[config.mk]
export PLATFORM = asap7
export DESIGN_NAME = lr35902_sio_peer_flat
export DESIGN_NICKNAME = d
export VERILOG_FILES = /design/src/rtl/lr35902_sio_pkg.sv /design/src/rtl/lr35902_sio_peer_if.sv /design/src/rtl/lr35902_sio_sync.sv /design/src/rtl/lr35902_sio_peer.sv /design/src/flat_wrapper.sv
export SDC_FILE = /design/constraint.sdc
export NUM_CORES = 1
export LEC_CHECK = 0
export BUFFER_PORTS_ARGS = -buffer_cell BUFx2_ASAP7_75t_R
export CAP_MARGIN = 10
export CORE_MARGIN = 1.5
export CORE_UTILIZATION = 40
export CORNER = BC
export DETAILED_ROUTE_END_ITERATION = 12
export SLEW_MARGIN = 25
export SYNTH_ARGS = -nofsm -noshare
export SYNTH_HDL_FRONTEND = slang
export SYNTH_SLANG_ARGS = --single-unit
[constraint.sdc]
# times in ps, capacitances in fF
create_clock -name clk -period 242 [get_ports clk]
set_clock_uncertainty 15 [all_clocks]
set_input_delay 24.2 -clock clk [delete_from_list [all_inputs] [get_ports clk]]
set_output_delay 24.2 -clock clk [all_outputs]
set_load 1 [all_outputs]
[src/rtl/lr35902_sio_pkg.sv]
// ============================================================================
// Module   : lr35902_sio_pkg
// Brief    : Shared constants and types for the LR35902 link-cable peer.
// Revision : 1.0
// ============================================================================
`default_nettype none

package lr35902_sio_pkg;
    localparam logic [7:0] SIO_IDLE_BYTE = 8'hff;
    localparam int         SIO_BITS      = 8;
    localparam int         SIO_CNT_W     = $clog2(SIO_BITS);
    localparam int         SIO_TMO_W     = 16;

    typedef logic [SIO_CNT_W-1:0] sio_cnt_t;
    typedef logic [SIO_BITS-1:0]  sio_byte_t;
endpackage

`default_nettype wire

[src/rtl/lr35902_sio_peer_if.sv]
// ============================================================================
// Module   : lr35902_sio_peer_if
// Brief    : Host-side valid/ready byte interface of the link-cable peer.
// Revision : 1.0
// ============================================================================
`default_nettype none

interface lr35902_sio_peer_if;
    import lr35902_sio_pkg::*;

    sio_byte_t tx_data;
    logic      tx_valid;
    logic      tx_ready;
    sio_byte_t rx_data;
    logic      rx_valid;
    logic      rx_ready;
    logic      overrun;
    logic      busy;

    modport master (
        output tx_data, tx_valid, rx_ready,
        input  tx_ready, rx_data, rx_valid, overrun, busy
    );

    modport slave (
        input  tx_data, tx_valid, rx_ready,
        output tx_ready, rx_data, rx_valid, overrun, busy
    );
endinterface

`default_nettype wire

[src/rtl/lr35902_sio_sync.sv]
// ============================================================================
// Module   : lr35902_sio_sync
// Brief    : 2-FF synchronizer with optional rise/fall detection stage.
// Revision : 1.0
// ============================================================================
`default_nettype none

module lr35902_sio_sync #(
    parameter bit EDGES     = 1'b0,
    parameter bit RESET_VAL = 1'b1
) (
    input  wire logic clk,
    input  wire logic reset_n,
    input  wire logic din,
    output logic      dout,
    output logic      rise,
    output logic      fall
);
    logic [1:0] r_sync;

    always_ff @(posedge clk or negedge reset_n) begin
        if (!reset_n) begin
            r_sync <= {2{RESET_VAL}};
        end else begin
            r_sync <= {r_sync[0], din};
        end
    end

    assign dout = r_sync[1];

    generate
        if (EDGES) begin : g_edge
            logic r_dly;

            always_ff @(posedge clk or negedge reset_n) begin
                if (!reset_n) begin
                    r_dly <= RESET_VAL;
                end else begin
                    r_dly <= r_sync[1];
                end
            end

            assign rise = r_sync[1] & ~r_dly;
            assign fall = ~r_sync[1] & r_dly;
        end else begin : g_no_edge
            assign rise = 1'b0;
            assign fall = 1'b0;
        end
    endgenerate
endmodule

`default_nettype wire

[src/rtl/lr35902_sio_peer.sv]
// ============================================================================
// Module   : lr35902_sio_peer
// Brief    : LR35902 serial link-cable partner (console is clock master).
//            Define LR35902_SIO_PEER_TIMEOUT_EN to abort bytes stalled mid-way.
// Revision : 1.0
// ============================================================================
`default_nettype none

module lr35902_sio_peer
    import lr35902_sio_pkg::*;
#(
    parameter logic [15:0] TIMEOUT = 16'hffff
) (
    input  wire logic            clk,
    input  wire logic            reset_n,
    input  wire logic            sck_in,
    input  wire logic            sout_in,
    output logic                 sin_out,
    lr35902_sio_peer_if.slave    host
);
    localparam sio_cnt_t LAST_BIT = sio_cnt_t'(SIO_BITS - 1);

    logic      w_sck_rise;
    logic      w_sck_fall;
    logic      w_sout;
    logic      w_unused_sck_lvl;
    logic      w_unused_sout_rise;
    logic      w_unused_sout_fall;
    logic      w_tx_fire;
    logic      w_busy;
    logic      w_abort;

    sio_byte_t r_tx_shift;
    sio_byte_t r_rx_shift;
    sio_byte_t r_hold;
    sio_byte_t r_rx_data;
    sio_cnt_t  r_bit_cnt;
    logic      r_hold_full;
    logic      r_rx_valid;
    logic      r_overrun;

    lr35902_sio_sync #(.EDGES(1'b1), .RESET_VAL(1'b1)) u_sck_sync (
        .clk     (clk),
        .reset_n (reset_n),
        .din     (sck_in),
        .dout    (w_unused_sck_lvl),
        .rise    (w_sck_rise),
        .fall    (w_sck_fall)
    );

    lr35902_sio_sync #(.EDGES(1'b0), .RESET_VAL(1'b1)) u_sout_sync (
        .clk     (clk),
        .reset_n (reset_n),
        .din     (sout_in),
        .dout    (w_sout),
        .rise    (w_unused_sout_rise),
        .fall    (w_unused_sout_fall)
    );

    assign w_busy    = (r_bit_cnt != '0);
    assign w_tx_fire = host.tx_valid & ~r_hold_full;

`ifdef LR35902_SIO_PEER_TIMEOUT_EN
    logic [SIO_TMO_W-1:0] r_idle_cnt;

    // Any SCK activity re-arms the watchdog; it only runs while a byte is open.
    assign w_abort = w_busy & ~w_sck_rise & ~w_sck_fall & (r_idle_cnt == TIMEOUT);

    always_ff @(posedge clk or negedge reset_n) begin
        if (!reset_n) begin
            r_idle_cnt <= '0;
        end else if (w_sck_rise || w_sck_fall || w_abort) begin
            r_idle_cnt <= '0;
        end else if (w_busy) begin
            r_idle_cnt <= r_idle_cnt + 1'b1;
        end
    end
`else
    logic w_unused_timeout;

    assign w_abort          = 1'b0;
    assign w_unused_timeout = ^TIMEOUT;
`endif

    always_ff @(posedge clk or negedge reset_n) begin
        if (!reset_n) begin
            r_tx_shift  <= SIO_IDLE_BYTE;
            r_rx_shift  <= '0;
            r_hold      <= '0;
            r_rx_data   <= '0;
            r_bit_cnt   <= '0;
            r_hold_full <= 1'b0;
            r_rx_valid  <= 1'b0;
            r_overrun   <= 1'b0;
        end else begin
            r_overrun <= 1'b0;

            if (r_rx_valid && host.rx_ready) begin
                r_rx_valid <= 1'b0;
            end

            // Handshake only fires with hold empty, so it never races a reload.
            if (w_tx_fire) begin
                r_hold      <= host.tx_data;
                r_hold_full <= 1'b1;
            end

            if (w_abort) begin
                r_bit_cnt  <= '0;
                r_rx_shift <= '0;
                if (r_hold_full) begin
                    r_tx_shift  <= r_hold;
                    r_hold_full <= 1'b0;
                end else begin
                    r_tx_shift <= SIO_IDLE_BYTE;
                end
            end else if (w_sck_rise) begin
                r_rx_shift <= {r_rx_shift[SIO_BITS-2:0], w_sout};
                r_bit_cnt  <= r_bit_cnt + 1'b1;
                if (r_bit_cnt == LAST_BIT) begin
                    r_rx_data  <= {r_rx_shift[SIO_BITS-2:0], w_sout};
                    r_rx_valid <= 1'b1;
                    r_overrun  <= r_rx_valid & ~host.rx_ready;
                    if (r_hold_full) begin
                        r_tx_shift  <= r_hold;
                        r_hold_full <= 1'b0;
                    end else begin
                        r_tx_shift <= SIO_IDLE_BYTE;
                    end
                end
            end else begin
                // First fall of a byte keeps the freshly loaded MSB on the line.
                if (w_sck_fall && w_busy) begin
                    r_tx_shift <= {r_tx_shift[SIO_BITS-2:0], 1'b1};
                end
                if (!w_busy && r_hold_full) begin
                    r_tx_shift  <= r_hold;
                    r_hold_full <= 1'b0;
                end
            end
        end
    end

    assign sin_out       = r_tx_shift[SIO_BITS-1];
    assign host.tx_ready = ~r_hold_full;
    assign host.rx_data  = r_rx_data;
    assign host.rx_valid = r_rx_valid;
    assign host.overrun  = r_overrun;
    assign host.busy     = w_busy;
endmodule

`default_nettype wire

[src/flat_wrapper.sv]
// flat-port wrapper written by rule: the top's interface ports become plain ports
module lr35902_sio_peer_flat import lr35902_sio_pkg::*;
#(
    parameter logic [15:0] TIMEOUT = 16'hffff
)
  (clk, reset_n, sck_in, sout_in, sin_out, host_tx_data, host_tx_valid, host_rx_ready, host_tx_ready, host_rx_data, host_rx_valid, host_overrun, host_busy);
  lr35902_sio_peer_if host_i ();
  input  wire logic clk;
  input  wire logic reset_n;
  input  wire logic sck_in;
  input  wire logic sout_in;
  output logic sin_out;
  input wire logic [$bits(host_i.tx_data)-1:0] host_tx_data;
  input wire logic [$bits(host_i.tx_valid)-1:0] host_tx_valid;
  input wire logic [$bits(host_i.rx_ready)-1:0] host_rx_ready;
  output wire logic [$bits(host_i.tx_ready)-1:0] host_tx_ready;
  output wire logic [$bits(host_i.rx_data)-1:0] host_rx_data;
  output wire logic [$bits(host_i.rx_valid)-1:0] host_rx_valid;
  output wire logic [$bits(host_i.overrun)-1:0] host_overrun;
  output wire logic [$bits(host_i.busy)-1:0] host_busy;
  assign host_i.tx_data = host_tx_data;
  assign host_i.tx_valid = host_tx_valid;
  assign host_i.rx_ready = host_rx_ready;
  assign host_tx_ready = host_i.tx_ready;
  assign host_rx_data = host_i.rx_data;
  assign host_rx_valid = host_i.rx_valid;
  assign host_overrun = host_i.overrun;
  assign host_busy = host_i.busy;
  lr35902_sio_peer #(.TIMEOUT(TIMEOUT)) u_core (.clk(clk), .reset_n(reset_n), .sck_in(sck_in), .sout_in(sout_in), .sin_out(sin_out), .host(host_i));
endmodule
Word-level counts from Yosys, hierarchy flattened:

Index checks and enable logic that the tools add are counted.

* bits in latches: 0
* input port bits: 14
* output and inout bits: 13
* memories kept: 0
* bits in writable memories: 0
* bits in read-only memories: 0
* register bits after elaboration: 42
* word-level logic and storage cells: 45

* reductions and logical operators: 8
* $mul: 0
* order comparisons: 0
* divide/modulo/power cells: 0
* shift operators: 0
* mux-type cells: 15
* bitwise gates (word level): 8
* eq/ne operators: 2
* add/subtract/negate cells: 1

Operators by type and width (count)
* 8-bit 2-to-1 mux: 5
* 1-bit 2-to-1 mux: 10
* 3-bit nonzero test: 2
* 1-bit AND: 4
* 1-bit NOT: 4
* 2-bit AND reduction: 2
* 3-bit by 1-bit adder with 3-bit output, second input constant: 1
* 3-bit equality test, second input constant: 1
* 1-bit logical AND: 3
* 2-bit by 1-bit inequality test with 1-bit output, second input constant: 1
* 1-bit zero test: 1

Longest topological paths before layout:

Gate-level depths: netlist of run 1.

* word-level depth: 6
* depth in mapped cells: 7
* gate-level depth less buffers: 5

Cells and area by module:

From an unflattened synthesis of run 1, not the netlist that was laid out.

* cells, all modules: 186
* area total of the unflattened synthesis: 29.758 µm²

By module, submodules not included
* lr35902_sio_peer: times used 1, sequential area each 14.026 µm², cells each 170, area each 27.075 µm²
* lr35902_sio_sync (u_core.u_sck_sync): times used 1, sequential area each 1.137 µm², cells each 8, area each 1.545 µm²
* lr35902_sio_sync (u_core.u_sout_sync): times used 1, sequential area each 0.758 µm², cells each 8, area each 1.137 µm²

Least setup slack after synthesis of run 1:

No wires, ideal clock.

* kind: reg-to-reg
* from: reg u_core.u_sck_sync.g_edge.r_dly
* to: reg u_core.r_rx_data[0] (netlist: u_core.host.rx_data[0])
* arrival: 156.0 ps
* period minus slack after synthesis: 185.6 ps
* library setup time: 14.6 ps
* path buffers: 2
* cell stages (with the launch flop): 7
* data required time: 212.4 ps
* path slack: 56.4 ps
* path through: DFFASRHQNx1 > BUFx3 > INVx2 > OR3x2 > NOR3x2 > BUFx3 > OA21x2

* longest elaborated chain between the ends: 3

Ends and longest elaborated chain
* start, declared: RTL line lr35902_sio_sync.sv:33 `logic r_dly;`
* start signal, assigned: RTL line lr35902_sio_sync.sv:39 `r_dly <= r_sync[1];`
* 1-bit NOT: RTL line lr35902_sio_sync.sv:43 `assign rise = r_sync[1] & ~r_dly;`
* 1-bit AND: RTL line lr35902_sio_sync.sv:43
* 2-bit AND reduction (no line)
* end signal, assigned: RTL line lr35902_sio_peer.sv:121 `r_rx_data <= {r_rx_shift[SIO_BITS-2:0], w_sout};`
* end, declared: RTL line lr35902_sio_peer.sv:36 `sio_byte_t r_rx_data;`

No other way between the ends.
A chain may end at the register's enable or synchronous reset.

Worst setup path after layout of run 1:

* from: reg u_core.r_bit_cnt[2]
* to: reg u_core.r_tx_shift[1]

* longest elaborated chain between the ends: 5
* elaborated cells between the ends (all ways): 10
* classes of those cells: 2 x eq/ne; 2 x mux; 6 x reduce/logical

Ends and longest elaborated chain
* start, declared: RTL line lr35902_sio_peer.sv:37 `sio_cnt_t r_bit_cnt;`
* start signal, assigned: RTL line lr35902_sio_peer.sv:119 `r_bit_cnt <= r_bit_cnt + 1'b1;`
* 3-bit nonzero test: RTL line lr35902_sio_peer.sv:60 `assign w_busy = (r_bit_cnt != '0);`
* 1-bit zero test: RTL line lr35902_sio_peer.sv:136 `if (!w_busy && r_hold_full) begin`
* 1-bit logical AND: RTL line lr35902_sio_peer.sv:136
* 3-bit nonzero test (no line) / 8-bit 2-to-1 mux (equally long branches)
* 2-bit AND reduction (no line) / 8-bit 2-to-1 mux (equally long branches)
* end signal, assigned: RTL line lr35902_sio_peer.sv:125 `r_tx_shift <= r_hold;`
* end signal, assigned: RTL line lr35902_sio_peer.sv:134 `r_tx_shift <= {r_tx_shift[SIO_BITS-2:0], 1'b1};`
* end signal, assigned: RTL line lr35902_sio_peer.sv:137 `r_tx_shift <= r_hold;`
* end, declared: RTL line lr35902_sio_peer.sv:33 `sio_byte_t r_tx_shift;`

Several ways; a longest one is shown, not always the timed one.

==> reports/qor.txt, run 1 <==
Hold-fix buffers at CTS -> 26
Total congestion overflow -> 0
Max layer used -> M5
Routed wl M4 -> 36 um
Netlist cell types -> 27
Std cell rows -> 30
Status -> finished clean
#FFs+latches synth -> 42
HPWL Detailed -> 301.3 um
Seq/Total Area, Yosys -> 57.47%
Total GRT Usage -> 4.450%
Max Cap Viol -> 0
CTS tree -> built
Power per cell area -> 27860 mW/mm^2
Die area -> 128.2 um^2
Slowest-stage cell, CP -> DFFASRHQNx1
Port Buffers -> 26
Final Util -> 52.03%
Num ports -> 27
Post-CTS repair timing setup buffer count -> 0
Clock sinks -> 42
Area Growth Syn to Fin -> 25.68%
Final setup vio count -> 0
Reg2reg setup slack -> 24 ps
Vias per cell -> 5.570
Net Sw Power -> 0.3324 mW
Most frequent cells in the layout -> BUFx2 (57), DFFASRHQNx1 (42), TIEHIx1 (42)
Share of cells above drive strength 1 -> 35.83%
Gate power share -> 38.0%
Worst EP arrival -> 229 ps
Max VDD drop -> 5.055 mV
Period utilization -> 90.27%
Multi-input gate area -> 9.987 um^2
DR vias -> 1749
Worst Setup End Kind -> flop
Min-Delay Path Class -> input pin to flop
Leakage dissipation -> 15.96 nW
Final WL -> 432 um
Worst endpoint required time -> 253 ps
DRT iter0 DRCs -> 44
Switching part of the total power -> 34.26%
RSZ-0062 raised after global routing -> false
Clock Power Share -> 12.9%
Storage element area -> 15.92 um^2
ANT nets after route -> 0
Global-route wire length before repair -> 729 um
CTS Buf Count -> 5
CP Depth -> 5
Worst setup SP type -> flop
Worst slew margin -> 57.32%
Crit path kind -> flop to flop
Longest Clk Path Bufs -> 2
M2 wire length -> 174 um
CP Max Fanout -> 9
Vias in the first global route -> 1665
Most common cell after layout, fill and taps aside -> BUFx2
Clock Latency Late Sink -> 39 ps
R2R cell count -> 5
CP top delay family -> simple AND/OR/NAND/NOR gates
Fin nets -> 269
Min Tclk post-route -> 218.4 ps
First-pass DRT Iterations -> 3
Die Ht -> 11.32 um
Reg clk slew, reported paths -> 25 ps
Final Slew Violations -> 0
Final TNS setup -> 0 ps
Pint -> 0.6378 mW
Clk Tree Root Cell -> BUFx2
Reg power frac -> 49.1%
Mapped cell area -> 27.70 um^2
Least-Margin Pin Slew -> 136.6 ps
Avg Cell Area, Syn -> 0.1731 um^2
Final Hold Vio Count -> 0
Htree depth -> 2
Pin count of the biggest net entering global routing -> 38
M3 WL -> 201 um
CP peak stage delay -> 70 ps
Die X -> 11.32 um
Core area -> 66.92 um^2
Per-cell routed wire length -> 1.376 um
CP cell instances -> NAND3x2, OR2x6, OA22x2, NAND2x2, AOI21x1
Mapped Cells -> 160
FMAX -> 4578 MHz
Post-CTS Resized -> 0
Yosys warns -> 1
# fillers -> 388
DRC -> 0
WP buf/inv -> 0
Gp weighted congestion -> 0.4873
Initial core utilization -> 41.39%
Ant diodes -> 0
Cell depth of the worst hold path -> 4
==> per-stage QoR <==
stage          hold WS [ps]  area, um^2  setup slack, ps  total power [mW]  instances
2_1_floorplan        -16.59       29.50            56.39            0.7943        201
3_3_place_gp          10.25       32.38            32.00            0.8442        282
3_5_place_dp          10.33       32.38            30.04            0.8473        282
4_1_cts              0.7097       34.82            25.37            0.9775        314
5_1_grt              0.5117       34.82            17.73             1.007        314
6_report              2.362       34.82            23.55            0.9702        314
==> cell usage after synthesis <==
library cell,number,share of area [%]
OA22x2,1,0.53
NAND2x1,19,6.0
NAND3x2,1,1.1
BUFx12f,1,0.95
AO32x1,7,2.9
XOR2x2,1,0.58
OR2x6,1,0.63
INVx1,14,2.2
XNOR2x2,2,1.2
BUFx3,2,0.63
INVx2,2,0.42
AO21x1,1,0.32
NOR3x2,1,1.1
TIEHIx1,1,0.16
OR4x1,1,0.37
OA21x2,16,5.9
OR3x1,2,0.63
DFFASRHQNx1,42,57
BUFx2,2,0.53
NOR2x1,1,0.32
AOI21x1,16,6.7
BUFx6f,3,1.6
AND2x2,3,0.95
NAND2x2,1,0.53
AND3x1,15,4.7
OR3x2,1,0.37
OAI21x1,3,1.3
==> flip-flops by register name (all words and copies together), names as in the netlist <==
signal and flops:
u_core.host.rx_valid 1, u_core.host.overrun 1, u_core.r_tx_shift 8, u_core.host.rx_data 8
u_core.u_sout_sync.r_sync 2, u_core.r_hold 8, u_core.r_hold_full 1, u_core.u_sck_sync.r_sync 2
u_core.r_bit_cnt 3, u_core.r_rx_shift 7, u_core.u_sck_sync.g_edge.r_dly 1
==> per-layer routing <==
metal | global-route usage, % | vias up
M4 | 1.628 | 17
M1 | - | 680
M5 | 2.079 | 0
M3 | 8.419 | 71
M6 | 0 | 0
M2 | 9.795 | 981
M7 | 0 | -
==> worst register-to-register path: cells and delay by family, from the launching register on <==
kind | cells | stage delay (ps)
simple gates | 3 | 80
compound gates | 2 | 42
flops | 1 | 70
==> layout make-up <==
| cell class | count | area share [%] |
|---|---|---|
| tie cells | 42 | 5.276 |
| inverters | 16 | 2.094 |
| repair buffers | 55 | 11.64 |
| multi-input cells | 93 | 28.69 |
| clock buffers | 6 | 1.549 |
| well taps | 60 | 5.025 |
| flip-flops and latches | 42 | 45.73 |
==> final timing paths <==
check / start / end
worst max register to register: u_core.r_bit_cnt[2]$_DFFE_PN0P_ / u_core.r_tx_shift[1]$_DFFE_PN1P_
worst max-delay path: u_core.r_bit_cnt[2]$_DFFE_PN0P_ / u_core.r_tx_shift[1]$_DFFE_PN1P_
worst min-delay path: sout_in / u_core.u_sout_sync.r_sync[0]$_DFF_PN1_
max in group asynchronous: reset_n / u_core.host.rx_data[2]$_DFFE_PN0P_
worst min register to register: u_core.u_sout_sync.r_sync[0]$_DFF_PN1_ / u_core.u_sout_sync.r_sync[1]$_DFF_PN1_
min in group asynchronous: reset_n / u_core.r_rx_shift[1]$_DFFE_PN0P_
==> power groups by stage <==
stage	Clock [mW]	Combinational, mW	Sequential (mW)
after detailed placement	0	0.362	0.486
after CTS	0.128	0.372	0.478
after floorplan	0	0.332	0.462
after global placement	0	0.359	0.485
after global routing	0.133	0.390	0.484
final	0.125	0.369	0.476
==> kinds of logic after synthesis <==
kind of cell	count (synthesis)	synth area share (%)
AND/OR/NAND/NOR	46	16.63
AO/OA/AOI/OAI	44	17.68
buffers and inverters	24	6.316
XOR/XNOR	3	1.737
flip-flops	42	57.47
other	1	0.1579
Note: power is estimated with default switching activity, not from simulation.
==> run 2: changes to the inputs <==
--- a/config.mk
+++ b/config.mk
@@ -14,4 +14,6 @@
 export SLEW_MARGIN = 25
 export SYNTH_ARGS = -nofsm -noshare
 export SYNTH_HDL_FRONTEND = slang
+export SYNTH_HIERARCHICAL = 1
+export SYNTH_MINIMUM_KEEP_SIZE = 0
 export SYNTH_SLANG_ARGS = --single-unit
==> run 2 against run 1 <==
  * Sequential power grew 3%
  * Highest routed layer unchanged
  * Combinational power grew 17%
  * Cell count rose by 11%
==> reports/qor.txt, run 2 <==
Hold-fix buffers at CTS -> 33
Leakage dissipation -> 17.75 nW
Ant diodes -> 0
Yosys warns -> 35
Std cell rows -> 31
DRT iter0 DRCs -> 53
WP buf/inv -> 3
Fin nets -> 300
Setup ws final -> 22.01 ps
Total GRT Usage -> 4.771%
Most common cell after layout, fill and taps aside -> BUFx2
Mapped cell area -> 29.61 um^2
Slowest-stage cell, CP -> DFFASRHQNx1
Worst slew margin -> 76.45%
DRC -> 0
CP Max Fanout -> 12
Worst Setup End Kind -> flop
Clk Tree Root Cell -> BUFx2
Max VDD drop -> 4.754 mV
Reg clk slew, reported paths -> 26 ps
Period utilization -> 90.91%
Num ports -> 27
Gate power share -> 39.7%
HPWL Detailed -> 342 um
Final Hold Vio Count -> 0
CP peak stage delay -> 52 ps
Vias in the first global route -> 1825
Vias per cell -> 5.612
Initial core utilization -> 41.21%
Per-cell routed wire length -> 1.437 um
Min-Delay Path Class -> input pin to flop
RSZ-0062 raised after global routing -> false
Gp weighted congestion -> 0.5247
CP top delay family -> compound AO/OA/AOI/OAI gates
Final TNS setup -> 0 ps
Clock Latency Late Sink -> 40 ps
Net Sw Power -> 0.3645 mW
Post-CTS Resized -> 0
Min Tclk post-route -> 220.0 ps
Status -> finished clean
Clock Power Share -> 15.3%
Pin count of the biggest net entering global routing -> 18
Most frequent cells in the layout -> BUFx2 (64), DFFASRHQNx1 (42), TIEHIx1 (42)
Reg power frac -> 45.0%
Max Cap Viol -> 0
M2 wire length -> 215 um
Least-Margin Pin Slew -> 75.37 ps
Final WL -> 500 um
Worst endpoint required time -> 253 ps
DR vias -> 1953
Pint -> 0.7262 mW
Post-CTS repair timing setup buffer count -> 0
Worst setup SP type -> flop
Area Growth Syn to Fin -> 27.92%
Htree depth -> 2
CTS tree -> built
Final Util -> 52.71%
Longest Clk Path Bufs -> 2
Power per cell area -> 28790 mW/mm^2
M3 WL -> 225 um
Core area -> 71.86 um^2
Die area -> 134.7 um^2
Clock sinks -> 42
Routed wl M4 -> 43 um
Avg Cell Area, Syn -> 0.1609 um^2
FMAX -> 4546 MHz
First-pass DRT Iterations -> 2
Die X -> 11.60 um
Total congestion overflow -> 0
Final setup vio count -> 0
# fillers -> 381
Worst EP arrival -> 231 ps
Global-route wire length before repair -> 851 um
CTS Buf Count -> 5
CP cell instances -> INVx4, AND2x4, INVx2, BUFx3, OA211x2, AO221x1, AO21x1, OAI21x1
Die Ht -> 11.60 um
Share of cells above drive strength 1 -> 44.41%
Switching part of the total power -> 33.42%
ANT nets after route -> 0
Crit path kind -> flop to flop
Mapped Cells -> 184
Port Buffers -> 26
Final Slew Violations -> 0
Pre-CTS WS -> 25.75 ps
[run 2: path summary, 6_finish.rpt]
path | from | end | slack (ps) | depth (start not counted)
worst min register to register | u_core/u_sck_sync/r_sync[0]$_DFF_PN1_ | u_core/u_sck_sync/r_sync[1]$_DFF_PN1_ | 16 | 1
max in group asynchronous | reset_n | u_core/r_rx_shift[2]$_DFFE_PN0P_ | 142 | 5
worst min-delay path | host_tx_data[4] | u_core/r_hold[4]$_DFFE_PN0P_ | 5 | 4
worst max-delay path | u_core/u_sck_sync/r_sync[1]$_DFF_PN1_ | u_core/r_tx_shift[6]$_DFFE_PN1P_ | 22 | 8
worst max register to register | u_core/u_sck_sync/r_sync[1]$_DFF_PN1_ | u_core/r_tx_shift[6]$_DFFE_PN1P_ | 22 | 8
min in group asynchronous | reset_n | u_core/r_hold[6]$_DFFE_PN0P_ | 12 | 4
[run 2: power by group through the flow]
stage	Clock, mW	Sequential, mW	Combinational (mW)
2_1_floorplan	0	0.469	0.389
3_3_place_gp	0	0.500	0.421
3_5_place_dp	0	0.497	0.424
4_1_cts	0.169	0.491	0.436
5_1_grt	0.177	0.499	0.458
6_report	0.167	0.491	0.433
[run 2: final cells by class]
type	instances	area (um^2)	share of cell area (%)
sequential	42	15.92	42.03
tie	42	1.837	4.850
multi-input combinational	107	11.39	30.06
timing repair buffer	67	5.059	13.36
clock buffer	7	0.8311	2.194
tap	62	1.808	4.773
inverter	21	1.035	2.733
[run 2: per-layer routing]
layer	vias to the layer above	global-route usage, %	share of wire [%]
M2	1097	11.39	43
M5	0	1.789	3.0
M6	0	0	0
M3	73	8.486	45
M1	766	-	-
M7	-	0	0
M4	17	1.881	8.6
[run 2: worst reg2reg max path, stage by stage, from the launching register on]
cell and delay, ps:
DFFASRHQNx1 52, INVx4 10, AND2x4 15, INVx2 15, BUFx3 25, OA211x2 29
AO221x1 22, AO21x1 19, OAI21x1 7
[run 2: through the flow]
step | power, mW | std cells | hold WS (ps) | cell area (um^2)
after floorplan | 0.8582 | 222 | -16.59 | 31.27
after global placement | 0.9205 | 308 | 10.26 | 34.64
after detailed placement | 0.9211 | 308 | 10.34 | 34.64
after CTS | 1.095 | 348 | 3.689 | 37.88
after global routing | 1.134 | 348 | 2.524 | 37.88
final | 1.091 | 348 | 4.747 | 37.88
